### config.mk
export PLATFORM = ihp-sg13g2
export DESIGN_NAME = pe_array_sched
export DESIGN_NICKNAME = d
export VERILOG_FILES = /design/src/rtl/pe_array_sched.sv
export SDC_FILE = /design/constraint.sdc
export NUM_CORES = 1
export LEC_CHECK = 0
export BUFFER_PORTS_ARGS = -buffer_cell sg13g2_buf_1
export CORE_MARGIN = 30
export CORE_UTILIZATION = 35
export DETAILED_ROUTE_END_ITERATION = 16
export PLACE_DENSITY_LB_ADDON = 0.25
export REMOVE_ABC_BUFFERS = 1
export SYNTH_ARGS = -nofsm -noshare
export SYNTH_HDL_FRONTEND = slang
export SYNTH_SLANG_ARGS = --single-unit
### constraint.sdc
create_clock -name clk -period 1.86 [get_ports clk]
set_clock_uncertainty 0.1 [all_clocks]
set_input_delay 0 -clock clk [delete_from_list [all_inputs] [get_ports clk]]
set_output_delay 0 -clock clk [all_outputs]
set_load 0.005 [all_outputs]
### src/rtl/pe_array_sched.sv
// Job scheduler for a PE array: streams two weight banks onto the load chain, then two
// activation passes separated by bank-swap pops, then drains before signalling done.
module pe_array_sched #(
  parameter int unsigned NUM_PE        = 16,
  parameter int unsigned ID_WIDTH      = 6,
  parameter int unsigned IN_DATA_WIDTH = 8,
  parameter int unsigned LEN_WIDTH     = 16,
  parameter int unsigned DRAIN_CYC     = NUM_PE + 4
) (
  input  logic                     clk,
  input  logic                     rst,
  input  logic                     start,
  input  logic [LEN_WIDTH-1:0]     cfg_len,
  output logic                     busy,
  output logic                     done,
  input  logic                     s_wgt_vld,
  input  logic [IN_DATA_WIDTH-1:0] s_wgt_data,
  output logic                     s_wgt_rdy,
  input  logic                     s_act_vld,
  input  logic [IN_DATA_WIDTH-1:0] s_act_data,
  output logic                     s_act_rdy,
  output logic                     o_load_vld,
  output logic [ID_WIDTH-1:0]      o_load_id,
  output logic [IN_DATA_WIDTH-1:0] o_load_data,
  output logic                     o_pop_vld,
  output logic                     o_left_vld,
  output logic [IN_DATA_WIDTH-1:0] o_left_data
);

  // One shared counter serves load beats, flush, activation beats and drain.
  localparam int unsigned AuxWidth = $clog2(2 * NUM_PE + DRAIN_CYC + 4);
  localparam int unsigned CntWidth = (LEN_WIDTH > AuxWidth) ? LEN_WIDTH : AuxWidth;

  typedef enum logic [3:0] {
    StIdle, StLoad, StFlush, StComp0, StPop0, StComp1, StPop1, StDrain, StDone
  } state_e;

  state_e                state_q;
  logic [CntWidth-1:0]   cnt_q;
  logic [LEN_WIDTH-1:0]  len_q;

  assign s_wgt_rdy = (state_q == StLoad);
  assign s_act_rdy = (state_q == StComp0) || (state_q == StComp1);

  always_ff @(posedge clk) begin
    if (rst) begin
      state_q     <= StIdle;
      cnt_q       <= '0;
      len_q       <= '0;
      busy        <= 1'b0;
      done        <= 1'b0;
      o_load_vld  <= 1'b0;
      o_load_id   <= '0;
      o_load_data <= '0;
      o_pop_vld   <= 1'b0;
      o_left_vld  <= 1'b0;
      o_left_data <= '0;
    end else begin
      o_load_vld  <= 1'b0;
      o_load_id   <= '0;
      o_load_data <= '0;
      o_pop_vld   <= 1'b0;
      o_left_vld  <= 1'b0;
      o_left_data <= '0;
      done        <= 1'b0;
      unique case (state_q)
        StIdle: begin
          if (start) begin
            len_q   <= cfg_len;
            cnt_q   <= '0;
            busy    <= 1'b1;
            state_q <= StLoad;
          end
        end
        StLoad: begin
          if (s_wgt_vld) begin
            o_load_vld  <= 1'b1;
            o_load_id   <= ID_WIDTH'(cnt_q >> 1);
            o_load_data <= s_wgt_data;
            if (cnt_q == CntWidth'(2 * NUM_PE - 1)) begin
              cnt_q   <= '0;
              state_q <= StFlush;
            end else begin
              cnt_q <= cnt_q + CntWidth'(1);
            end
          end
        end
        StFlush: begin
          if (cnt_q == CntWidth'(NUM_PE + 1)) begin
            cnt_q   <= '0;
            state_q <= (len_q == '0) ? StDone : StComp0;
          end else begin
            cnt_q <= cnt_q + CntWidth'(1);
          end
        end
        StComp0, StComp1: begin
          if (s_act_vld) begin
            o_left_vld  <= 1'b1;
            o_left_data <= s_act_data;
            // len_q is non-zero here, so len_q-1 cannot underflow.
            if (cnt_q == CntWidth'(len_q - LEN_WIDTH'(1))) begin
              cnt_q   <= '0;
              state_q <= (state_q == StComp0) ? StPop0 : StPop1;
            end else begin
              cnt_q <= cnt_q + CntWidth'(1);
            end
          end
        end
        StPop0: begin
          o_pop_vld <= 1'b1;
          state_q   <= StComp1;
        end
        StPop1: begin
          o_pop_vld <= 1'b1;
          state_q   <= StDrain;
        end
        StDrain: begin
          if (cnt_q == CntWidth'(DRAIN_CYC - 1)) begin
            cnt_q   <= '0;
            state_q <= StDone;
          end else begin
            cnt_q <= cnt_q + CntWidth'(1);
          end
        end
        StDone: begin
          done    <= 1'b1;
          busy    <= 1'b0;
          state_q <= StIdle;
        end
        default: begin
          busy    <= 1'b0;
          state_q <= StIdle;
        end
      endcase
    end
  end

endmodule

Word-level counts from Yosys, hierarchy flattened
Index checks and enable logic that the tools add are counted.
{"block": "word_totals", "out_inout_bits": 29, "register_bits": 63, "word_cells": 76}
{"block": "classes", "eq_ne": 19, "n_mux": 24, "n_reduce_logical": 15, "n_bitwise": 5, "n_addsub": 2}
{"op": "$mux W16", "count": 7}
{"op": "$pmux W16 S5", "count": 1}
{"op": "$eq A16 B5 Y1 const B", "count": 3}
{"op": "$mux W4", "count": 8}
{"op": "$pmux W4 S7", "count": 1}
{"op": "$add A16 B1 Y16 const B", "count": 1}
{"op": "$eq A16 B16 Y1", "count": 1}
{"op": "$eq A4 B3 Y1 const B", "count": 4}
{"op": "$logic_not A16 Y1", "count": 1}
{"op": "$sub A16 B1 Y16 const B", "count": 1}
{"op": "$ne A2 B2 Y1 const B", "count": 6}
{"op": "$eq A4 B2 Y1 const B", "count": 2}
{"op": "$reduce_or A2 Y1", "count": 4}
{"op": "$reduce_and A7 Y1", "count": 1}
{"op": "$reduce_or A7 Y1", "count": 1}
{"op": "$reduce_or A3 Y1", "count": 2}
{"op": "$mux W1", "count": 5}
{"op": "$not A1 Y1", "count": 5}
{"op": "$reduce_bool A5 Y1", "count": 1}
{"op": "$eq A4 B1 Y1 const B", "count": 1}
{"op": "$eq A4 B4 Y1 const B", "count": 1}
{"op": "$logic_not A4 Y1", "count": 1}
{"op": "$reduce_and A2 Y1", "count": 2}
{"op": "$reduce_and A4 Y1", "count": 1}
{"op": "other kinds (4)", "count": 4}

Logic depth before layout (Yosys ltp)
Gate-level depths: netlist of the first run.
{"block": "depth", "word_depth": 5, "depth_mapped": 10}

Worst setup path after synthesis of the first run
Ideal clock, no wire load.
{"block": "synth_timing", "kind": "reg2reg", "from": "register len_q[0]", "to": "register cnt_q[4]", "synth_period_minus_slack_ns": 1.752, "arrival_ns": 1.526, "path_stages_with_launch": 9, "path_slack_ns": 0.108, "required_ns": 1.633, "cell_sequence": "dfrbpq_1 -> or4_1 -> nor4_1 -> mux2_1 -> nor4_2 -> nand4_1 -> a22oi_1 -> and4_1 -> nor4_1"}
{"block": "synth_via", "elab_chain_cells": 5}
{"element": "start, declared", "line_no": "40", "rtl": "logic [LEN_WIDTH-1:0] len_q;"}
{"element": "start signal, assigned", "line_no": "69", "rtl": "len_q <= cfg_len;"}
{"element": "$sub A16 B1 Y16", "line_no": "101", "rtl": "if (cnt_q == CntWidth'(len_q - LEN_WIDTH'(1))) begin"}
{"element": "$eq A16 B16 Y1", "line_no": "101"}
{"element": "$mux W16", "line_no": "101"}
{"element": "$mux W16", "line_no": "97", "rtl": "if (s_act_vld) begin"}
{"element": "$pmux W16 S5", "line_no": "66", "rtl": "unique case (state_q)"}
{"element": "end signal, assigned", "line_no": "84", "rtl": "cnt_q <= cnt_q + CntWidth'(1);"}
{"element": "end signal, assigned", "line_no": "93", "rtl": "cnt_q <= cnt_q + CntWidth'(1);"}
{"element": "end signal, assigned", "line_no": "105", "rtl": "cnt_q <= cnt_q + CntWidth'(1);"}
{"element": "end, declared", "line_no": "39", "rtl": "logic [CntWidth-1:0] cnt_q;"}
Every way passes these cells. The select of a mux whose other input is x is not followed.
A chain may end at the register's enable or synchronous reset.

Final worst setup path of the first run
{"block": "layout_timing", "from": "register len_q[1]", "to": "register cnt_q[4]"}
The elaborated chain is that of the path after synthesis.

==> reports/results.txt, run 1 <==
The run finished, with violations left. The checks that failed: max-fanout violations. At the later pin of the worst-skew pair, clock insertion delay measures 330 ps. The first-pass iteration count of the detailed router was 4.

The top cell types in the final layout, fill and taps aside, are buf_1 (104), tiehi (63), dfrbpq_1 (59). The tools report the final count of pins violating max slew as 0. The first global-routing pass estimated 20700 microns of wire.

The count of nets left with antenna violations once routing finished came out at 0. The number of placed instances, taps included, is 513. After detailed routing, the number of vias per cell comes to 5.19. The width of the die was 191 microns. TritonCTS built the clock tree.

Setup repair after global routing could not meet its margin everywhere. For the count of filler cells inserted in the layout, the log shows 991. The path category of the worst min-delay check was input pin to register. The tools report the post-synthesis cell count as 360. Summing every instance area after synthesis gives 6030 sq um. In this run the worst path has a maximum fanout of 4. The part of the cycle the worst path needs is 0.999. The overall global routing resource usage was 0.0502; the actual transition at the worst max-transition pin was 249 ps. The tools report the worst slew slack as a fraction of its limit as 0.901. The max-capacitance violation count is 0, and the post-layout minimum cycle time is 1860 ps.

66 I/O pins were placed. Standard cell with the maximum stage delay on the critical path: or4_1. Traced cell by cell, the critical path runs through or4_1, buf_2, nor4_2, mux2_1, nor4_2, nand4_1, buf_2, buf_2, a22oi_1, and4_1, nor4_2. The tools report the final weighted congestion of routability-driven global placement as 0.535. dfrbpq_1 takes more of the synthesized area than any other cell. The number of antenna diodes in the final layout is 0. The area share of the largest cell type after synthesis is 0.511, and the vias after detailed routing is 3049. For the via count of the first global-routing pass, the log shows 3239. Type of the setup path with the least slack: register to register.

The number of endpoints with negative hold slack in the final report was 0. Power spread over the standard cell area amounts to 529 nW/um^2. The count of synthesis-stage warnings from yosys is 1, and the leakage dissipation is 0.565 uW.

The number of endpoints failing setup at the final stage was 0; the detailed placement HPWL was 10000 microns. Counting the buffers created by CTS gives 17. The final wirelength is 13400 microns. The post-synthesis sequential area ratio was 0.511; the starting utilization of the core area was 0.358. CTS root buffer: buf_4. The tools report the number of max-fanout violations in the final report as 1.

In the routed design, unresolved DRC markers number 0. The dominant synthesized flop cell is dfrbpq_1. IR analysis of the VDD net gives a maximum drop of 6580 uV.

The critical path endpoint category was a register. The library cell used most frequently in the layout, excluding fill and tap cells, is buf_1. The ratio of cells with drive above 1 in the final layout is 0.102, and the global-route congestion overflow total is 0.

Dividing the detail-routed wire length by the instance count gives 22.9 microns. Sorting the synthesized cells by area gives the leading types as dfrbpq_1 (51%), nand2_1 (5.5%), and2_1 (4.5%), xor2_1 (3.6%), a21oi_1 (3.6%). The area growth from synthesis to layout is 41.1%.

The die covers 36600 sq um. From bottom edge to top edge, the die measures 191 microns. Across the placement rows, the number of tap cells is 0. After clock tree synthesis, the clock-pin slew on the worst setup and hold paths is 30 ps.

The data arrival time at the worst-slack endpoint is 1960 ps, and the maximum cell stage delay along the critical path is 210 ps. For the initial antenna violation count, the log shows 0. After the last flow step, the layout net total stands at 625. The placement-stage cell area was 7150 sq um; the number of synthesized register bits was 63.

No sink is reached through more buffers than the 2 on the longest clock path. The logs give 4 for the total number of H-tree levels and 0 ps for the total negative slack. STA puts the critical path data required time at 1970 ps.

The number of different library cells used by synthesis comes to 35. The worst setup path is launched from a register. Entering global routing, the biggest net connects 17 pins. The floorplan has 34 rows. The run gives 538 MHz as the maximum clock frequency. A synthesized cell averages 16.8 sq um. For the total number of clock tree sinks, the log shows 63. The total area inside the core boundary comes to 16800 sq um.

The total non-filler cell area in the finished layout is 8510 sq um, and the count of port buffers added during placement is 65. The finished layout holds 587 standard cells, fillers aside. In this run, the number of DRC markers left after iteration 0 of detailed routing was 142.
## per-stage QoR
| step | utilization | setup slack (ps) | hold WS (ps) | power [uW] |
|---|---|---|---|---|
| floorplan | - | 112 | -47.3 | 2910 |
| global placement | 0.425 | 5.26 | 46.8 | 3280 |
| detailed placement | 0.425 | -40.5 | 46.8 | 3310 |
| CTS | 0.494 | 2.54 | 8.75 | 4430 |
| global route | 0.505 | -110 | 57.9 | 4740 |
| finish | 0.505 | 2.08 | 12.3 | 4500 |
## state kept, by name (all words and copies together) (netlist names), 4 cells and up
| register | cells |
|---|---|
| cnt_q | 16 |
| len_q | 16 |
| o_left_data | 8 |
| o_load_data | 8 |
| o_load_id | 6 |
| state_q | 4 |
## cells by family after synthesis
group / after synthesis / synth area share
DFF: 63 / 0.511
and+or+nand+nor: 193 / 0.298
AOI/OAI and AO/OA: 43 / 0.0727
xor gates and xnor gates: 27 / 0.0649
muxes: 6 / 0.0180
other: 1 / 0.00120
buffers and inverters: 27 / 0.0337
## worst max-delay path: cells and delay by family, from the launching register on
kind / cells / cell delay [ps]
multiplexers: 1 / 210
flip-flops: 1 / 200
buffers and inverters: 3 / 300
AND/OR/NAND/NOR: 6 / 840
AO/OA/AOI/OAI: 1 / 100
## cell type report
cell class                 count  area, sq um  share of cell area
multi-input combinational    269         2840               0.334
tie                           63          457              0.0537
clock inverter                 1         5.44            0.000639
inverter                      11         61.7             0.00725
timing repair buffer         163         1660               0.195
clock buffer                  17          392              0.0460
sequential                    63         3090               0.363
## cell usage after synthesis, types with 6 or more instances
master / n
nor4_1: 13
and4_1: 7
inv_1: 10
nor2_1: 26
xor2_1: 15
a21oi_1: 24
a21o_1: 6
nand3_1: 10
mux2_1: 6
xnor2_1: 12
dfrbpq_1: 63
buf_1: 10
nor3_1: 11
nand2b_1: 12
o21ai_1: 6
nor2b_1: 10
nand4_1: 9
nand2_1: 46
and2_1: 30
## worst paths after layout
path                endpoint       from  slack, ps  depth (start not counted)
hold / removal    o_left_vld  s_act_vld         10                          5
setup / recovery    cnt_q[4]   len_q[1]          2                         11
setup reg to reg    cnt_q[4]   len_q[1]          2                         11
hold reg to reg         busy       busy        190                          2
## per-layer routing
layer   vias to the layer above  global-route usage  wire, microns  share of wire
Metal5                        -                   0              0              0
Metal3                       34              0.0829           6130           0.46
Metal4                        0            0.000607            166          0.012
Metal2                     1339               0.121           7120           0.53
Metal1                     1676                   -              -              -
## where the power goes
part / internal (uW) / total (uW) / switching, uW
Combinational: 629 / 1320 / 687
Clock: 649 / 1030 / 382
Sequential: 2060 / 2160 / 99.8
## timing repair
item,in CTS,in global routing
pin swaps,1,22
endpoints found under the setup margin,10,29
hold endpoints to repair,47,0
gates cloned,0,0
gates resized for setup,3,24
setup buffers,0,10
hold buffers,46,0
No activity file was read; power rests on OpenSTA's default activity.
==> inputs of run 2 (changes only) <==
- SETUP_SLACK_MARGIN: not set -> 0.4
==> run 2 against run 1 <==
- critical path depth shrank 1
- clock-buffer cell count unchanged
- the flow still finishes with violations (max-fanout violations)
- utilization up 2.2 points
- die area is the same
- power grew 9.3%
- setup slack better by 33 ps
- cell count rose by 1.9%
- worst hold slack improved by 66 ps
- first-iteration DRC count grew 27%
- critical path type unchanged
- flip-flop and latch count unchanged
- maximum frequency grew 1.8%
- final area rose by 4.3%
==> reports/results.txt, run 2 (same netlist as run 1, synthesis figures left out) <==
The inserted tap cell count was 0 (unchanged). The run finished, with violations left. Setup repair after global routing could not meet its margin everywhere. The global-route congestion overflow total came out at 0 (unchanged). The remaining number of nets flagged by the antenna check after routing came out at 0 (unchanged). Registers with the highest flip-flop counts: cnt_q (16), len_q (16) (unchanged). The number of cells on the worst reg-to-reg path is 10 (was 11), and the count of filler cells inserted in the layout is 948 (was 991). The remaining routing DRC violations came out at 0 (unchanged). The clock transition at the register clock pins on the worst setup and hold paths after CTS works out to 30 ps (about the same).

The number of max-fanout violations in the final report was 1 (unchanged); the routed wirelength normalized by instance count was 22.9 microns (about the same). Startpoint of the most critical register-to-register path: len_q[6] (was len_q[1]). The via count of the first global-routing pass came out at 3261 (was 3239). The count of port buffers added during placement was 65 (unchanged). The vias after detailed routing was 3107 (was 3049). The CTS root buffer is buf_4 (unchanged). The floorplan die height works out to 191 microns (unchanged).

Failing checks: max-fanout violations (unchanged). The post-synthesis to final-layout area growth came out at 47.2% (was 41.1%). Final weighted congestion of routability-driven global placement: 0.535 (unchanged).

The type of the setup path with the least slack is register to register (unchanged). The final count of pins violating max slew is 0 (unchanged), and the overall global routing resource usage is 0.0507 (was 0.0502). The standard cell with the maximum stage delay on the critical path was or4_1 (unchanged). The part of the cycle the worst path needs is 0.981 (was 0.999), and the core footprint is 16800 sq um (unchanged). Path category of the worst min-delay check: input pin to register (unchanged). Category of cells accounting for the largest share of critical-path delay: simple AND/OR/NAND/NOR gates (unchanged). Critical path launch point type: a register (unchanged). Worst hold margin: 78.1 ps (was 12.3 ps). The tools report the boundary pin count as 66 (unchanged).

The tools report the critical path endpoint category as a register (unchanged). For the number of endpoints with negative hold slack in the final report, the log shows 0 (unchanged). The logs give 36600 sq um (unchanged) for the full die area and 0 (unchanged) for the initial antenna violation count. The number of nets in the layout is 636 (was 625), and the worst hold path cell count is 3 (was 5).

The most common cell after layout, fill and taps aside was buf_1 (unchanged). The run gives 4 (unchanged) as the total number of H-tree levels. The largest driver fanout on the critical path came out at 5 (was 4). Cell-by-cell listing of the critical path: or4_1, nor4_2, mux2_1, nor4_2, nand4_1, buf_2, buf_1, a22oi_1, and4_1, nor4_2 (was or4_1, buf_2, nor4_2, mux2_1, nor4_2, nand4_1, buf_2, buf_2, a22oi_1, and4_1, nor4_2). The clock latency reported for the late side of the worst-skew pair is 330 ps (about the same), and the placement-stage cell area is 7150 sq um (unchanged).

The number of diodes is 0 (unchanged), and the total number of clock tree sinks is 63 (unchanged). The power density over the cells was 554 nW/um^2 (was 529 nW/um^2). The tools report the detailed placement HPWL as 10000 microns (unchanged). The tools report the capturing point of the worst reg2reg path as cnt_q[4] (unchanged).

For the largest voltage drop on the vdd net, the log shows 4900 uV (was 6580 uV). The tools report the maximum number of pins on one net before global-route repair as 17 (unchanged). The register-to-register setup slack is 30 ps (was 2 ps), and the number of buffer and inverter instances along the worst setup path is 2 (was 3). The required time at the worst-slack endpoint is 1970 ps (about the same), and the post-layout minimum cycle time is 1830 ps (was 1860 ps). The tools report the area used by multi-input combinational logic as 3030 sq um (was 2840 sq um). Number of vias per cell after detailed routing: 5.20 (was 5.19). Worst hold path endpoint: o_left_data[7] (was o_left_vld).

For the total negative slack, the log shows 0 ps (unchanged). For the final wirelength, the log shows 13700 microns (was 13400 microns). Maximum clock frequency: 548 MHz (was 538 MHz).

The worst slew slack as a fraction of its limit is 0.896 (was 0.901). Highest-count cells in the layout ignoring fill and taps: buf_1 (109), tiehi (63), dfrbpq_1 (57) (was buf_1 (104), tiehi (63), dfrbpq_1 (59)). TritonCTS built the clock tree. For the flip-flop and latch area, the log shows 3100 sq um (was 3090 sq um).

Cell type with the highest occurrence count on the critical path: nor4_2. The run gives 0.527 (was 0.505) as the utilization after layout. The ratio of cells with drive above 1 in the final layout is 0.202 (was 0.102), and the number of endpoints failing setup at the final stage is 0 (unchanged). The global-route wire length before repair is 21000 microns (was 20700 microns). Number of DRC violations after detailed-routing iteration 0: 180 (was 142). The beginning of the worst hold path is s_act_data[7] (was s_act_vld). For the max-capacitance violation count, the log shows 0 (unchanged).

Number of core rows: 34 (unchanged). The width of the die was 191 microns (unchanged); the maximum clock path buffer count was 2 (unchanged). The tools report the leakage dissipation as 0.554 uW (was 0.565 uW). The starting utilization of the core area is 0.358 (unchanged). The run gives 17 (unchanged) as the number of clock buffers inserted by TritonCTS. The total non-filler cell area in the finished layout was 8880 sq um (was 8510 sq um); the actual transition at the worst max-transition pin was 262 ps (was 249 ps). Maximum cell stage delay along the critical path: 250 ps (was 210 ps).

The run gives 4 (unchanged) as the first-pass iteration count of the detailed router. The tools report the data arrival time at the worst-slack endpoint as 1930 ps (was 1960 ps).
==> run 2: cell types whose count changed in the layout (fill, tap and decap cells not counted), sizes merged <==
cell	before	now
buf	134	154
dlygate4sd3	46	37
==> run 2: repair_timing <==
action                                  CTS  global route
resized for setup                        48            43
hold buffers                             37             0
endpoints found under the setup margin   36            52
setup buffers                            19            11
hold endpoints to repair                 47             0
pin swaps                                28            23
==> run 2: per-stage QoR <==
stage	setup slack [ps]	power (uW)	std cells
after detailed placement	-40.5	3310	513
after global placement	5.26	3280	513
after CTS	44.0	4710	587
after floorplan	112	2910	406
after global routing	-78.9	5180	598
final	34.7	4920	598
==> run 2: how the worst max path moves through the flow <==
| stage | startpoint | to | cells past startpoint |
|---|---|---|---|
| global placement | state_q[0] | len_q[8] | 8 |
| floorplan | len_q[0] | cnt_q[4] | 8 |
| detailed placement | len_q[0] | state_q[0] | 11 |
| finish | len_q[6] | cnt_q[4] | 10 |
| global route | len_q[2] | state_q[0] | 11 |
| CTS | len_q[2] | state_q[0] | 11 |
==> run 2: routing by layer <==
metal,vias to the layer above,track usage,wire length (microns)
Metal1,1705,-,-
Metal2,1339,0.124,7370
Metal3,63,0.0826,6070
Metal4,0,0.000607,255
Metal5,-,0,0
==> run 2: worst register-to-register path, stage delays in order (launching register included) <==
cell and delay, ps:
dfrbpq_1 230, or4_1 250, nor4_2 120, mux2_1 210, nor4_2 140, nand4_1 140, buf_2 120, buf_1 90
a22oi_1 110, and4_1 160, nor4_2 40
==> run 2: area by class of cell <==
cell class / instances / area share
sequential: 63 / 0.349
multi-input combinational: 269 / 0.341
timing repair buffer: 174 / 0.207
tie: 63 / 0.0515
clock buffer: 17 / 0.0441
inverter: 11 / 0.00695
clock inverter: 1 / 0.000613
==> run 2: power breakdown <==
| part | internal (uW) | switching (uW) |
|---|---|---|
| clock | 649 | 382 |
| combinational | 920 | 809 |
| sequential | 2060 | 105 |
==> inputs of run 3 (changes only) <==
- clock period: 1.86 -> 2.2 ns (I/O delays scaled with it)
==> run 3 against run 2 <==
- the run still ends with max-fanout violations unresolved
- critical endpoint unchanged
- utilization down 3.4 points
- sequential share of layout area up 2.4 points
- routed wire length down 3.6%
==> reports/results.txt, run 3 (same netlist as run 1, synthesis figures left out) <==
The flow ran to the end, but the final reports show violations. Failing checks: max-fanout violations (unchanged). The number of cells on the worst reg-to-reg path was 9 (was 10). Critical path launch point type: a register (unchanged). The post-layout minimum cycle time works out to 1780 ps (was 1830 ps). The clock transition at the register clock pins on the worst setup and hold paths after CTS works out to 30 ps (about the same). The critical path endpoint category is a register (unchanged). Path category of the worst min-delay check: input pin to register (unchanged). The number of nets in the layout is 603 (was 636). For the worst hold margin, the log shows 83.6 ps (was 78.1 ps). Overall global routing resource usage: 0.0491 (was 0.0507). The floorplan die height came out at 191 microns (unchanged). The logs give 127 (was 180) for the number of DRC violations after detailed-routing iteration 0 and 0 (unchanged) for the global-route congestion overflow total.

The CTS root buffer is buf_4 (unchanged). Maximum clock path buffer count: 2 (unchanged). The number of clock buffers inserted by TritonCTS is 17 (unchanged). The number of placed cells counting well taps was 494 (was 513).

Vias after detailed routing: 3017 (was 3107). The type of the setup path with the least slack was register to register (unchanged). The number of vias per cell after detailed routing came out at 5.34 (was 5.20). The actual transition at the worst max-transition pin is 271 ps (was 262 ps). The run gives 0.358 (unchanged) as the starting utilization of the core area. The width of the die was 191 microns (unchanged). The logs give 5010 uV (was 4900 uV) for the largest voltage drop on the vdd net and 4 (unchanged) for the total number of H-tree levels. The required time at the worst-slack endpoint is 2310 ps (was 1970 ps). Registers with the highest flip-flop counts: cnt_q (16), len_q (16) (unchanged). The logs give 0 (unchanged) for the initial antenna violation count and 9960 microns (was 10000 microns) for the detailed placement HPWL.

Power density over the cells: 456 nW/um^2 (was 554 nW/um^2). Maximum clock frequency: 563 MHz (was 548 MHz). The number of max-fanout violations in the final report is 1 (unchanged), and the core footprint is 16800 sq um (unchanged). The tools report the Metal2 routed wirelength after detailed routing as 7040 microns (was 7370 microns). For the total number of clock tree sinks, the log shows 63 (unchanged). The worst slew slack as a fraction of its limit came out at 0.892 (was 0.896). The largest driver fanout on the critical path is 8 (was 5), and the final wirelength is 13200 microns (was 13700 microns). The leakage dissipation is 0.583 uW (was 0.554 uW), and the count of port buffers added during placement is 65 (unchanged).

The first-pass iteration count of the detailed router was 4 (unchanged); the ratio of cells with drive above 1 in the final layout was 0.120 (was 0.202). The logs give 0 (unchanged) for the max-capacitance violation count and 0 ps (unchanged) for the total negative slack. The tools report the global-route wire length before repair as 20300 microns (was 21000 microns). The top metal layer carrying routed signals is Metal5 (was Metal4). The tools report the final count of pins violating max slew as 0 (unchanged). The part of the cycle the worst path needs works out to 0.807 (was 0.981).

For the number of diodes, the log shows 0 (unchanged). The maximum number of pins on one net before global-route repair came out at 17 (unchanged). Remaining routing DRC violations: 0 (unchanged).

Setup repair after global routing could not meet its margin everywhere. The inserted tap cell count was 0 (unchanged). The worst hold path cell count was 3 (unchanged); the number of endpoints failing setup at the final stage was 0 (unchanged).

The logs give 0 (unchanged) for the number of endpoints with negative hold slack in the final report and 3106 (was 3261) for the via count of the first global-routing pass. TritonCTS built the clock tree. The most common cell after layout, fill and taps aside was buf_1 (unchanged). The total Metal3 wirelength after detailed routing is 5940 microns (was 6070 microns), and the post-route total power is 3790 uW (was 4920 uW).

The routed wirelength normalized by instance count is 23.4 microns (was 22.9 microns). The number of core rows is 34 (unchanged). Boundary pin count: 66 (unchanged).

The logs give 1880 ps (was 1930 ps) for the data arrival time at the worst-slack endpoint and 36600 sq um (unchanged) for the full die area. The tools report the clock latency reported for the late side of the worst-skew pair as 330 ps (about the same). The final non-filler cell total was 565 (was 598). The final weighted congestion of routability-driven global placement came out at 0.541 (was 0.535). Highest-count cells in the layout ignoring fill and taps: buf_1 (91), tiehi (63), dfrbpq_1 (56) (was buf_1 (109), tiehi (63), dfrbpq_1 (57)). The tools report the total Metal4 wirelength after detailed routing as 213 microns (was 255 microns). The post-synthesis to final-layout area growth is 37.7% (was 47.2%). The count of filler cells inserted in the layout was 960 (was 948); the remaining number of nets flagged by the antenna check after routing was 0 (unchanged). Register-to-register setup slack: 420 ps (was 30 ps).
run 3: worst paths after layout:
path,start,end
worst max-delay path,len_q[5],cnt_q[4]
worst min register to register,busy,busy
worst min-delay path,s_wgt_data[0],o_load_data[0]
worst max register to register,len_q[5],cnt_q[4]
run 3: metal layers:
| metal | up-vias | track usage |
|---|---|---|
| Metal4 | 2 | 0 |
| Metal5 | - | 0 |
| Metal2 | 1325 | 0.123 |
| Metal3 | 55 | 0.0785 |
| Metal1 | 1635 | - |
run 3: stage by stage:
step,setup slack (ps),instance area (sq um),utilization
global placement,330,6990,0.415
global route,328,8310,0.493
finish,424,8310,0.493
CTS,404,8070,0.479
floorplan,452,6340,-
detailed placement,237,6990,0.415
run 3: worst max-delay path: stages (launching register included):
cell,delay (ps)
dfrbpq_2,220
or4_1,230
nor4_2,140
mux2_1,200
nor4_2,160
nand4_1,120
buf_2,120
a22oi_1,110
and4_1,190
nor4_1,50
run 3: cell type report:
cell class,count,area (sq um),share of cell area
clock buffer,17,392,0.0472
clock inverter,1,5.44,0.000655
inverter,11,61.7,0.00743
multi-input combinational,269,2860,0.344
sequential,63,3100,0.373
tie,63,457,0.0550
timing repair buffer,141,1430,0.172
run 3: timing repair:
item                       in CTS  in global routing
hold endpoints to repair       42                  0
resized for setup              11                 28
pin swaps                       6                 25
hold buffers                   37                  0
setup buffers                   5                 11
setup endpoints to repair      32                 42
run 3: power breakdown:
part           switching, uW  internal [uW]  total [uW]
Sequential               110           1740        1850
Clock                    332            548         881
Combinational            541            516        1060
Total                    983           2810        3790
